**config.mk**
```make
export PLATFORM = ihp-sg13g2
export DESIGN_NAME = ofm_requant_drain
export DESIGN_NICKNAME = d
export VERILOG_FILES = /design/src/rtl/ofm_requant_drain.sv
export SDC_FILE = /design/constraint.sdc
export NUM_CORES = 2
export LEC_CHECK = 0
export BUFFER_PORTS_ARGS = -buffer_cell sg13g2_buf_1
export CAP_MARGIN = 0
export CORE_UTILIZATION = 56
export DETAILED_ROUTE_END_ITERATION = 8
export PLACE_DENSITY = 0.87
export SETUP_SLACK_MARGIN = 0.2
export SLEW_MARGIN = 10
export SYNTH_ARGS = -nofsm -noshare
export SYNTH_HDL_FRONTEND = slang
export SYNTH_SLANG_ARGS = --single-unit
```
**constraint.sdc**
```tcl
create_clock -name clk -period 8.6 [get_ports clk]
set_input_delay 2.15 -clock clk [delete_from_list [all_inputs] [get_ports clk]]
set_output_delay 2.15 -clock clk [all_outputs]
set_load 0.03 [all_outputs]
```
**src/rtl/ofm_requant_drain.sv**
```systemverilog
// Output stage for the PE array: captures column-sum vectors into a small FIFO,
// requantizes each valid lane to int8 and drains it one byte per handshake.
module ofm_requant_drain #(
   parameter int COL       = 8,
   parameter int OFM_WIDTH = 32,
   parameter int DEPTH     = 4
) (
   input  logic                        clk,
   input  logic                        rst,
   input  logic [COL-1:0]              sum_valid,
   input  logic signed [OFM_WIDTH-1:0] sum [COL],
   input  logic [4:0]                  cfg_shift,
   input  logic                        cfg_relu,
   output logic                        ofm_valid,
   input  logic                        ofm_ready,
   output logic [7:0]                  ofm_data,
   output logic [$clog2(COL)-1:0]      ofm_lane,
   output logic                        ofm_last,
   output logic [$clog2(DEPTH):0]      fifo_count,
   output logic                        overflow
);

   localparam int LW = $clog2(COL);
   localparam int PW = $clog2(DEPTH);
   localparam int CW = PW + 1;
   localparam logic signed [OFM_WIDTH:0] SAT_MAX = {{(OFM_WIDTH-7){1'b0}}, 8'h7F};
   localparam logic signed [OFM_WIDTH:0] SAT_MIN = {{(OFM_WIDTH-7){1'b1}}, 8'h80};

   // One extra bit of headroom keeps the rounding add from wrapping.
   function automatic logic [7:0] requant(input logic signed [OFM_WIDTH-1:0] x,
                                          input logic [4:0] s, input logic relu);
      logic signed [OFM_WIDTH:0] xe;
      logic signed [OFM_WIDTH:0] rnd;
      logic signed [OFM_WIDTH:0] y;
      logic signed [OFM_WIDTH:0] yr;
      logic [7:0]                r;
      xe = {x[OFM_WIDTH-1], x};
      if (s == 5'd0) begin
         rnd = '0;
         y   = xe;
      end else begin
         rnd = {{OFM_WIDTH{1'b0}}, 1'b1} << (s - 5'd1);
         y   = (xe + rnd) >>> s;
      end
      if (relu && y[OFM_WIDTH]) yr = '0;
      else                      yr = y;
      if (yr > SAT_MAX)      r = 8'h7F;
      else if (yr < SAT_MIN) r = 8'h80;
      else                   r = yr[7:0];
      return r;
   endfunction

   function automatic logic [LW-1:0] lowest_set(input logic [COL-1:0] m);
      logic [LW-1:0] idx;
      idx = '0;
      for (int j = COL - 1; j >= 0; j--) begin
         if (m[j]) idx = LW'(j);
      end
      return idx;
   endfunction

   logic [COL-1:0]              mask_mem_q  [DEPTH];
   logic signed [OFM_WIDTH-1:0] sum_mem_q   [DEPTH][COL];
   logic [4:0]                  shift_mem_q [DEPTH];
   logic                        relu_mem_q  [DEPTH];

   logic [PW-1:0]  wr_ptr_q, wr_ptr_d, rd_ptr_q, rd_ptr_d;
   logic [CW-1:0]  count_q, count_d, count_post;
   logic           overflow_q, overflow_d;
   logic [COL-1:0] rem_mask_q, rem_mask_d, rem_after;
   logic           ofm_valid_q, ofm_valid_d, ofm_last_q, ofm_last_d;
   logic [7:0]     ofm_data_q, ofm_data_d;
   logic [LW-1:0]  ofm_lane_q, ofm_lane_d;

   logic                        hs, pop, push, drop, head_from_in;
   logic signed [OFM_WIDTH-1:0] head_x;
   logic [4:0]                  head_s;
   logic                        head_r;

   // Next-state: FIFO bookkeeping plus the byte the output registers present next cycle.
   always_comb begin
      hs           = ofm_valid_q & ofm_ready;
      pop          = hs & ofm_last_q;
      count_post   = count_q - CW'(pop);
      push         = (|sum_valid) && (count_post != CW'(DEPTH));
      drop         = (|sum_valid) && (count_post == CW'(DEPTH));
      count_d      = count_post + CW'(push);
      wr_ptr_d     = wr_ptr_q + PW'(push);
      rd_ptr_d     = rd_ptr_q + PW'(pop);
      overflow_d   = overflow_q | drop;
      head_from_in = (count_post == '0);

      if (hs) rem_after = rem_mask_q & ~({{(COL-1){1'b0}}, 1'b1} << ofm_lane_q);
      else    rem_after = rem_mask_q;

      // An empty FIFO after this edge means the incoming vector (if any) becomes the head directly.
      if (head_from_in) begin
         if (push) rem_mask_d = sum_valid;
         else      rem_mask_d = '0;
      end else if (pop) begin
         rem_mask_d = mask_mem_q[rd_ptr_d];
      end else begin
         rem_mask_d = rem_after;
      end

      ofm_lane_d  = lowest_set(rem_mask_d);
      ofm_valid_d = |rem_mask_d;
      ofm_last_d  = ofm_valid_d &&
                    ((rem_mask_d & (rem_mask_d - {{(COL-1){1'b0}}, 1'b1})) == '0);

      if (head_from_in) begin
         head_x = sum[ofm_lane_d];
         head_s = cfg_shift;
         head_r = cfg_relu;
      end else begin
         head_x = sum_mem_q[rd_ptr_d][ofm_lane_d];
         head_s = shift_mem_q[rd_ptr_d];
         head_r = relu_mem_q[rd_ptr_d];
      end

      if (ofm_valid_d) ofm_data_d = requant(head_x, head_s, head_r);
      else             ofm_data_d = 8'h00;
   end

   // Control and output registers.
   always_ff @(posedge clk) begin
      if (rst) begin
         wr_ptr_q    <= '0;
         rd_ptr_q    <= '0;
         count_q     <= '0;
         overflow_q  <= 1'b0;
         rem_mask_q  <= '0;
         ofm_valid_q <= 1'b0;
         ofm_data_q  <= 8'h00;
         ofm_lane_q  <= '0;
         ofm_last_q  <= 1'b0;
      end else begin
         wr_ptr_q    <= wr_ptr_d;
         rd_ptr_q    <= rd_ptr_d;
         count_q     <= count_d;
         overflow_q  <= overflow_d;
         rem_mask_q  <= rem_mask_d;
         ofm_valid_q <= ofm_valid_d;
         ofm_data_q  <= ofm_data_d;
         ofm_lane_q  <= ofm_lane_d;
         ofm_last_q  <= ofm_last_d;
      end
   end

   // Vector storage; stale contents are harmless because pointers and count are reset.
   always_ff @(posedge clk) begin
      if (push) begin
         mask_mem_q[wr_ptr_q]  <= sum_valid;
         sum_mem_q[wr_ptr_q]   <= sum;
         shift_mem_q[wr_ptr_q] <= cfg_shift;
         relu_mem_q[wr_ptr_q]  <= cfg_relu;
      end
   end

   assign ofm_valid  = ofm_valid_q;
   assign ofm_data   = ofm_data_q;
   assign ofm_lane   = ofm_lane_q;
   assign ofm_last   = ofm_last_q;
   assign fifo_count = count_q;
   assign overflow   = overflow_q;

endmodule

```
# After elaboration in Yosys (flattened, before gate mapping)
# Memories as Yosys holds them, arrays and structs flattened.
# Cells that the tools add are included.
[classes]
n_addsub = 7
magnitude_cmp = 3
eq_ne = 2
shift = 3
mux = 29
n_bitwise = 8
reduce_logical = 11
[ops]
columns = ["cell", "count"]
rows = [
  ["32-bit binary-select mux with 3-bit select", 2],
  ["32-bit 2-to-1 mux", 5],
  ["33-bit 2-to-1 mux", 4],
  ["8-bit 2-to-1 mux", 5],
  ["32-bit by 33-bit adder with 33-bit output", 1],
  ["33-bit by 8-bit > comparator with 1-bit output, second input constant", 1],
  ["33-bit by 8-bit < comparator with 1-bit output, second input constant", 1],
  ["1-bit by 5-bit left shift with 33-bit output, first input constant", 1],
  ["33-bit by 5-bit >>> shifter with 33-bit output", 1],
  ["3-bit 2-to-1 mux", 8],
  ["8-bit AND", 2],
  ["8-bit OR reduction", 2],
  ["8-bit zero test", 1],
  ["8-bit NOT", 1],
  ["1-bit by 3-bit left shift with 8-bit output, first input constant", 1],
  ["8-bit by 1-bit subtractor with 8-bit output, second input constant", 1],
  ["7-bit 2-to-1 mux", 1],
  ["5-bit zero test", 1],
  ["5-bit 2-to-1 mux", 1],
  ["5-bit by 1-bit subtractor with 5-bit output, second input constant", 1],
  ["2-bit by 1-bit adder with 2-bit output", 2],
  ["4-bit greater-or-equal comparator, second input constant", 1],
  ["1-bit logical AND", 4],
  ["3-bit NOT with 4-bit output", 1],
  ["other kinds (11)", 14],
]
[totals]
reg_bits = 29
ram_bits = 1080
in_bits = 273
out_inout_bits = 17
elab_cells = 77
memories = 4
[mem_list]
columns = ["name", "words", "word_bits", "read_ports", "rd_clocked_by_memory_dff", "wr", "line_no", "rtl"]
rows = [
  ["sum_mem_q", 4, 256, 1, 0, 1, "63", "logic signed [OFM_WIDTH-1:0] sum_mem_q [DEPTH][COL];"],
  ["mask_mem_q", 4, 8, 1, 0, 1, "62", "logic [COL-1:0] mask_mem_q [DEPTH];"],
  ["shift_mem_q", 4, 5, 1, 0, 1, "64", "logic [4:0] shift_mem_q [DEPTH];"],
  ["relu_mem_q", 4, 1, 1, 0, 1, "65", "logic relu_mem_q [DEPTH];"],
]

# Logic depth before layout (Yosys ltp)
[depth]
depth_word = 30
ltp_mapped = 41
depth_no_buf = 24

# Least setup slack after synthesis
# OpenSTA, ideal clock, no wires.
[synth_timing]
path_kind = "input to register"
start = "in ofm_ready"
end = "reg ofm_data_q[5], in the netlist ofm_data[5]"
setup_time_ns = 0.119
arrival_time_ns = 6.509
required_time_ns = 8.481
setup_slack_ns = 1.972
stages = 40
n_path_buf = 16
path_cell_list = "buf_16 and3_2 buf_8 xnor2_1 buf_8 and2_1 buf_8 a221oi_1 buf_4 a21oi_2 buf_8 o21ai_1 buf_8 a221oi_1 buf_4 buf_8 a22oi_1 nand4_1 [4 not listed] buf_2 or4_1 o21ai_1 buf_2 nand4_1 buf_4 a22oi_1 xor2_1 mux4_1 buf_8 a221oi_1 or4_1 and4_1 nand4_1 nor4_2 a21oi_2 buf_8 a21o_1"
[synth_between]
elab_chain_cells = 30
elab_cells_between_ends = 50
cone_classes = "add/sub (4); order compare (2); eq/ne (1); shift (2); mux (27); bitwise (4); reduce/logical (6); memory (4)"
[synth_rtl]
columns = ["element", "line_no", "rtl"]
rows = [
  ["start, declared", "15", "input logic ofm_ready,"],
  ["1-bit AND *", "82", "hs = ofm_valid_q & ofm_ready;"],
  ["1-bit AND", "83", "pop = hs & ofm_last_q;"],
  ["3-bit by 1-bit subtractor with 3-bit output", "84", "count_post = count_q - CW'(pop);"],
  ["3-bit != test", "85", "push = (|sum_valid) && (count_post != CW'(DEPTH));"],
  ["1-bit logical AND", "85", ""],
  ["8-bit 2-to-1 mux", "98", "if (push) rem_mask_d = sum_valid;"],
  ["8-bit 2-to-1 mux", "97", "if (head_from_in) begin"],
  ["3-bit 2-to-1 mux (8 in a row)", "57", "if (m[j]) idx = LW'(j);"],
  ["[7 not listed]", "-", ""],
  ["33-bit 2-to-1 mux", "38", "if (s == 5'd0) begin"],
  ["33-bit 2-to-1 mux", "121", "if (ofm_valid_d) ofm_data_d = requant(head_x, head_s, head_r);"],
  ["1-bit logical AND", "45", "if (relu && y[OFM_WIDTH]) yr = '0;"],
  ["33-bit 2-to-1 mux", "45", ""],
  ["33-bit 2-to-1 mux", "121", ""],
  ["33-bit by 8-bit < comparator with 1-bit output", "48", "else if (yr < SAT_MIN) r = 8'h80;"],
  ["8-bit 2-to-1 mux", "48", ""],
  ["7-bit 2-to-1 mux", "47", "if (yr > SAT_MAX) r = 8'h7F;"],
  ["end signal, assigned", "144", "ofm_data_q <= ofm_data_d;"],
  ["end, declared", "72", "logic [7:0] ofm_data_q, ofm_data_d;"],
]
# Mark *: on every way between the ends. The rest lies on a longest branch, timed or not. The select of a mux whose other input is x is not followed.
# A chain may end at the register's enable or synchronous reset.

# Final worst setup path
[layout_timing]
start = "in ofm_ready"
end = "reg ofm_data_q[0], in the netlist ofm_data[0]"
# The elaborated chain is that of the path after synthesis.

==> metrics.md <==
| Metric | Value |
|---|---|
| Status | complete, but fails checks |
| Failing checks | max-fanout violations |
| Most used flip-flop cell after synthesis | sg13g2_dfrbpq_1 |
| Count of input and output buffers | approximately 290 |
| Worst reg2reg path startpoint | ofm_valid |
| Height of the chip | 478 um |
| Vias in the first global route | 45340 |
| Congestion Overflow GR | 0 |
| Routed wirelength normalized by instance count | between 30 and 40 um |
| Detailed-routing wirelength on Metal2 | around 120 mm |
| Unrepaired setup endpoints after global routing | no |
| GPL Wtd Cong | ~0.6 |
| Area of the die | approximately 230000 um2 |
| Initial detailed-routing violation count | 3513 |
| Metal3 wire len | approximately 110 mm |
| Number of iterations in the first detailed-routing pass | 7 |
| Pwr per Cell Area | ~200 nW/um2 |
| CTS H-Tree Depth | 5 |
| Clk sinks | around 1100 |
| Vias after detailed routing | between 40000 and 50000 |
| Drc violations | 0 |
| Highest routing layer actually used | Metal5 |
| Signed area change from the synthesized netlist to the final layout | 15.0% |
| Fill cell total of the finished layout | ~8300 |
| Core region area | a little under 200000 um2 |
| Syn Inst Count | 5002 |
| Post-Route WL | approximately 250 mm |
| Crit share post-route | 0.937 |
| HPWL after DPL | 192 mm |
| Starting density of the core | 0.567 |
| Final worst slack | around 0.54 ns |
| Startpoint-to-endpoint class of the critical path | in -> reg |
| Number of standard-cell rows in the floorplan | around 120 |
| Worst slew margin relative to its limit | 0.748 |
| Clk buf depth | 4 |
| Root cell of the clock tree | sg13g2_buf_16 |
| Final-report setup violation count | 0 |
| Final number of hold-violating endpoints | 0 |
| Post-synthesis register bit count | about 1100 |
| Cell accounting for the most synthesized area | sg13g2_dfrbpq_1 |
| Worst path bufs/invs | 7 |
| Endpoint type of the worst setup path | flip-flop |
| Tapcells inserted | 0 |
| Cell type group with the largest total delay on the critical path | simple AND/OR/NAND/NOR gates |
| Share of Yosys cell area claimed by the top area cell type | 0.494 |
| Final Skew | approximately 0.022 ns |
| Number of hold buffers added after cts | 0 |
| Multi-input combinational cell area | a little under 50000 um2 |
| Commonest cells after routing, fill and taps aside | 1109 x sg13g2_dfrbpq_1, 1109 x sg13g2_tiehi, 1085 x sg13g2_mux2_1 |
| Synthesized area | about 110000 um2 |
| Worst slack after detailed placement | approximately 0.079 ns |
| Clock-pin slew of the registers on the worst-case setup and hold paths | about 0.020 ns |
| Number of pins with negative max-slew slack in the final report | 0 |
| Average footprint of a synthesized cell | 22.0 um2 |
| Achievable frequency | 124 MHz |
| Initial antenna violation count | 7 |
| Accumulated negative setup slack | 0 ns |
| Clock tree from TritonCTS | done |
| Min Tclk post-route | 8.06 ns |
| Min-Delay Path Class | reg -> reg |
| Insertion delay to the later sink of the worst-skew pair | between 0.4 and 0.5 ns |
| Max-fanout violation count | 1 |
| CP arrival | ~8.4 ns |
| Dominant cells by area after synthesis | sg13g2_dfrbpq_1 49%, sg13g2_mux2_1 18%, sg13g2_mux4_1 11% |
| Chip Width | 478 um |
| Wire length on Metal4 | about 17 mm |
| Tightest Pin Transition | 0.632 ns |
| CP peak stage delay | roughly 0.52 ns |
| Slowest cell on the critical path | sg13g2_nor2_1 |
| Number of top-level pins | 290 |
| Share of cells above drive strength 1 | 0.0422 |
| Biggest fanout along the worst timing path | 8 |
| Clock buffers created by TritonCTS | approximately 190 |
| Area taken by flip-flops and latches | about 54000 um2 |
| Leakage power figure | approximately 5300 nW |
| Highest ir drop seen on vdd | 8170 uV |
| Type of element launching the critical path | primary input |
| Fin nets | about 6700 |
| Share of the yosys chip area belonging to registers | 0.494 |
| Crit path from | ofm_ready |
| Min-delay src | sum_mem_q[1][66] |
| Critical path data required time | just under 9 ns |
| Via/cell ratio | about 7 |
| Total number of yosys warnings | 1 |
| First-pass GRT wire length | 370 mm |
| Global routing usage summed across all routing layers | 0.139 |
| Maximum number of pins on one net before global-route repair | 17 |
| Max-Cap Viols | 0 |
| Count of nets left with antenna violations after detail routing | 0 |
| Count of cell types in the netlist | just over 40 |
[synth_stat cells, types with 31 or more instances]
master           number
sg13g2_dfrbpq_1    1109
sg13g2_mux2_1      1085
sg13g2_buf_1        501
sg13g2_mux4_1       331
sg13g2_nand2_1      308
sg13g2_o21ai_1      260
sg13g2_nor2_1       168
sg13g2_a21oi_1      139
sg13g2_buf_2        106
sg13g2_a22oi_1       98
sg13g2_inv_1         95
sg13g2_a221oi_1      85
sg13g2_buf_4         79
sg13g2_nand3_1       75
sg13g2_nor3_1        64
sg13g2_and2_1        55
sg13g2_xnor2_1       51
sg13g2_a21o_1        50
sg13g2_nand4_1       41
sg13g2_buf_8         39
sg13g2_nand2b_1      39
sg13g2_nor2b_1       35
sg13g2_and3_1        31
[tightest hold or removal path: stages, from the launching register on]
cell,delay [ns]
sg13g2_dfrbpq_1,0.18
sg13g2_nand2_1,0.04
sg13g2_o21ai_1,0.04
[layout make-up]
class	instances	area share
Multi-Input combinational cell	3068	0.382
Sequential cell	1109	0.429
Timing Repair Buffer	836	0.0492
Tie cell	1109	0.0636
Inverter	96	0.00415
Antenna cell	1	0.0000430
Clock buffer	200	0.0715
[sequential cells by signal, indices dropped and copies added (netlist names)]
name	cells
sum_mem_q	1024
mask_mem_q	32
shift_mem_q	20
ofm_data	8
rem_mask_q	8
relu_mem_q	4
fifo_count	3
ofm_lane	3
rd_ptr_q	2
wr_ptr_q	2
ofm_last	1
ofm_valid	1
overflow	1
[metal layers]
metal   vias up  GRT usage
Metal2    21280      0.326
Metal1    20959          -
Metal3     2329      0.223
Metal5        -    0.00461
Metal4      164     0.0129
[worst paths after layout]
path / endpoint / slack [ns] / depth (start not counted)
worst max register to register: ofm_data[0] / 2.05 / 28
worst min-delay path: sum_mem_q[1][66] / 0.28 / 2
worst max-delay path: ofm_data[0] / 0.54 / 29
worst min register to register: sum_mem_q[1][66] / 0.28 / 2
[through the flow]
step / hold WS [ns] / power (mW) / std cells / utilization / cell area, um2
final: 0.283 / 24.9 / 6419 / 0.652 / 126000
after global routing: 0.291 / 25.7 / 6418 / 0.652 / 126000
after floorplan: 0.260 / 17.4 / 6110 / - / 118000
after global placement: 0.270 / 19.2 / 6213 / 0.605 / 117000
after CTS: 0.283 / 24.6 / 6413 / 0.651 / 126000
after detailed placement: 0.276 / 19.5 / 6213 / 0.605 / 117000
[timing repair]
action                                  in CTS  in global routing
endpoints found under the setup margin       0                  7
setup buffers                                0                  5
resized for setup                            0                  0
[cell families after synthesis]
family | count (synthesis) | synth area share
DFF | 1109 | 0.494
muxes | 1416 | 0.294
buffers and inverters | 824 | 0.0666
other | 1 | 0.0000660
and+or+nand+nor | 949 | 0.0767
xor gates and xnor gates | 63 | 0.00832
AOI/OAI and AO/OA | 640 | 0.0606
[power by group]
part / switching (mW) / internal, mW
Sequential: 0.889 / 10.0
Combinational: 4.79 / 4.12
Clock: 1.66 / 3.37
Total: 7.34 / 17.5
(Power assumes the default switching activity.)
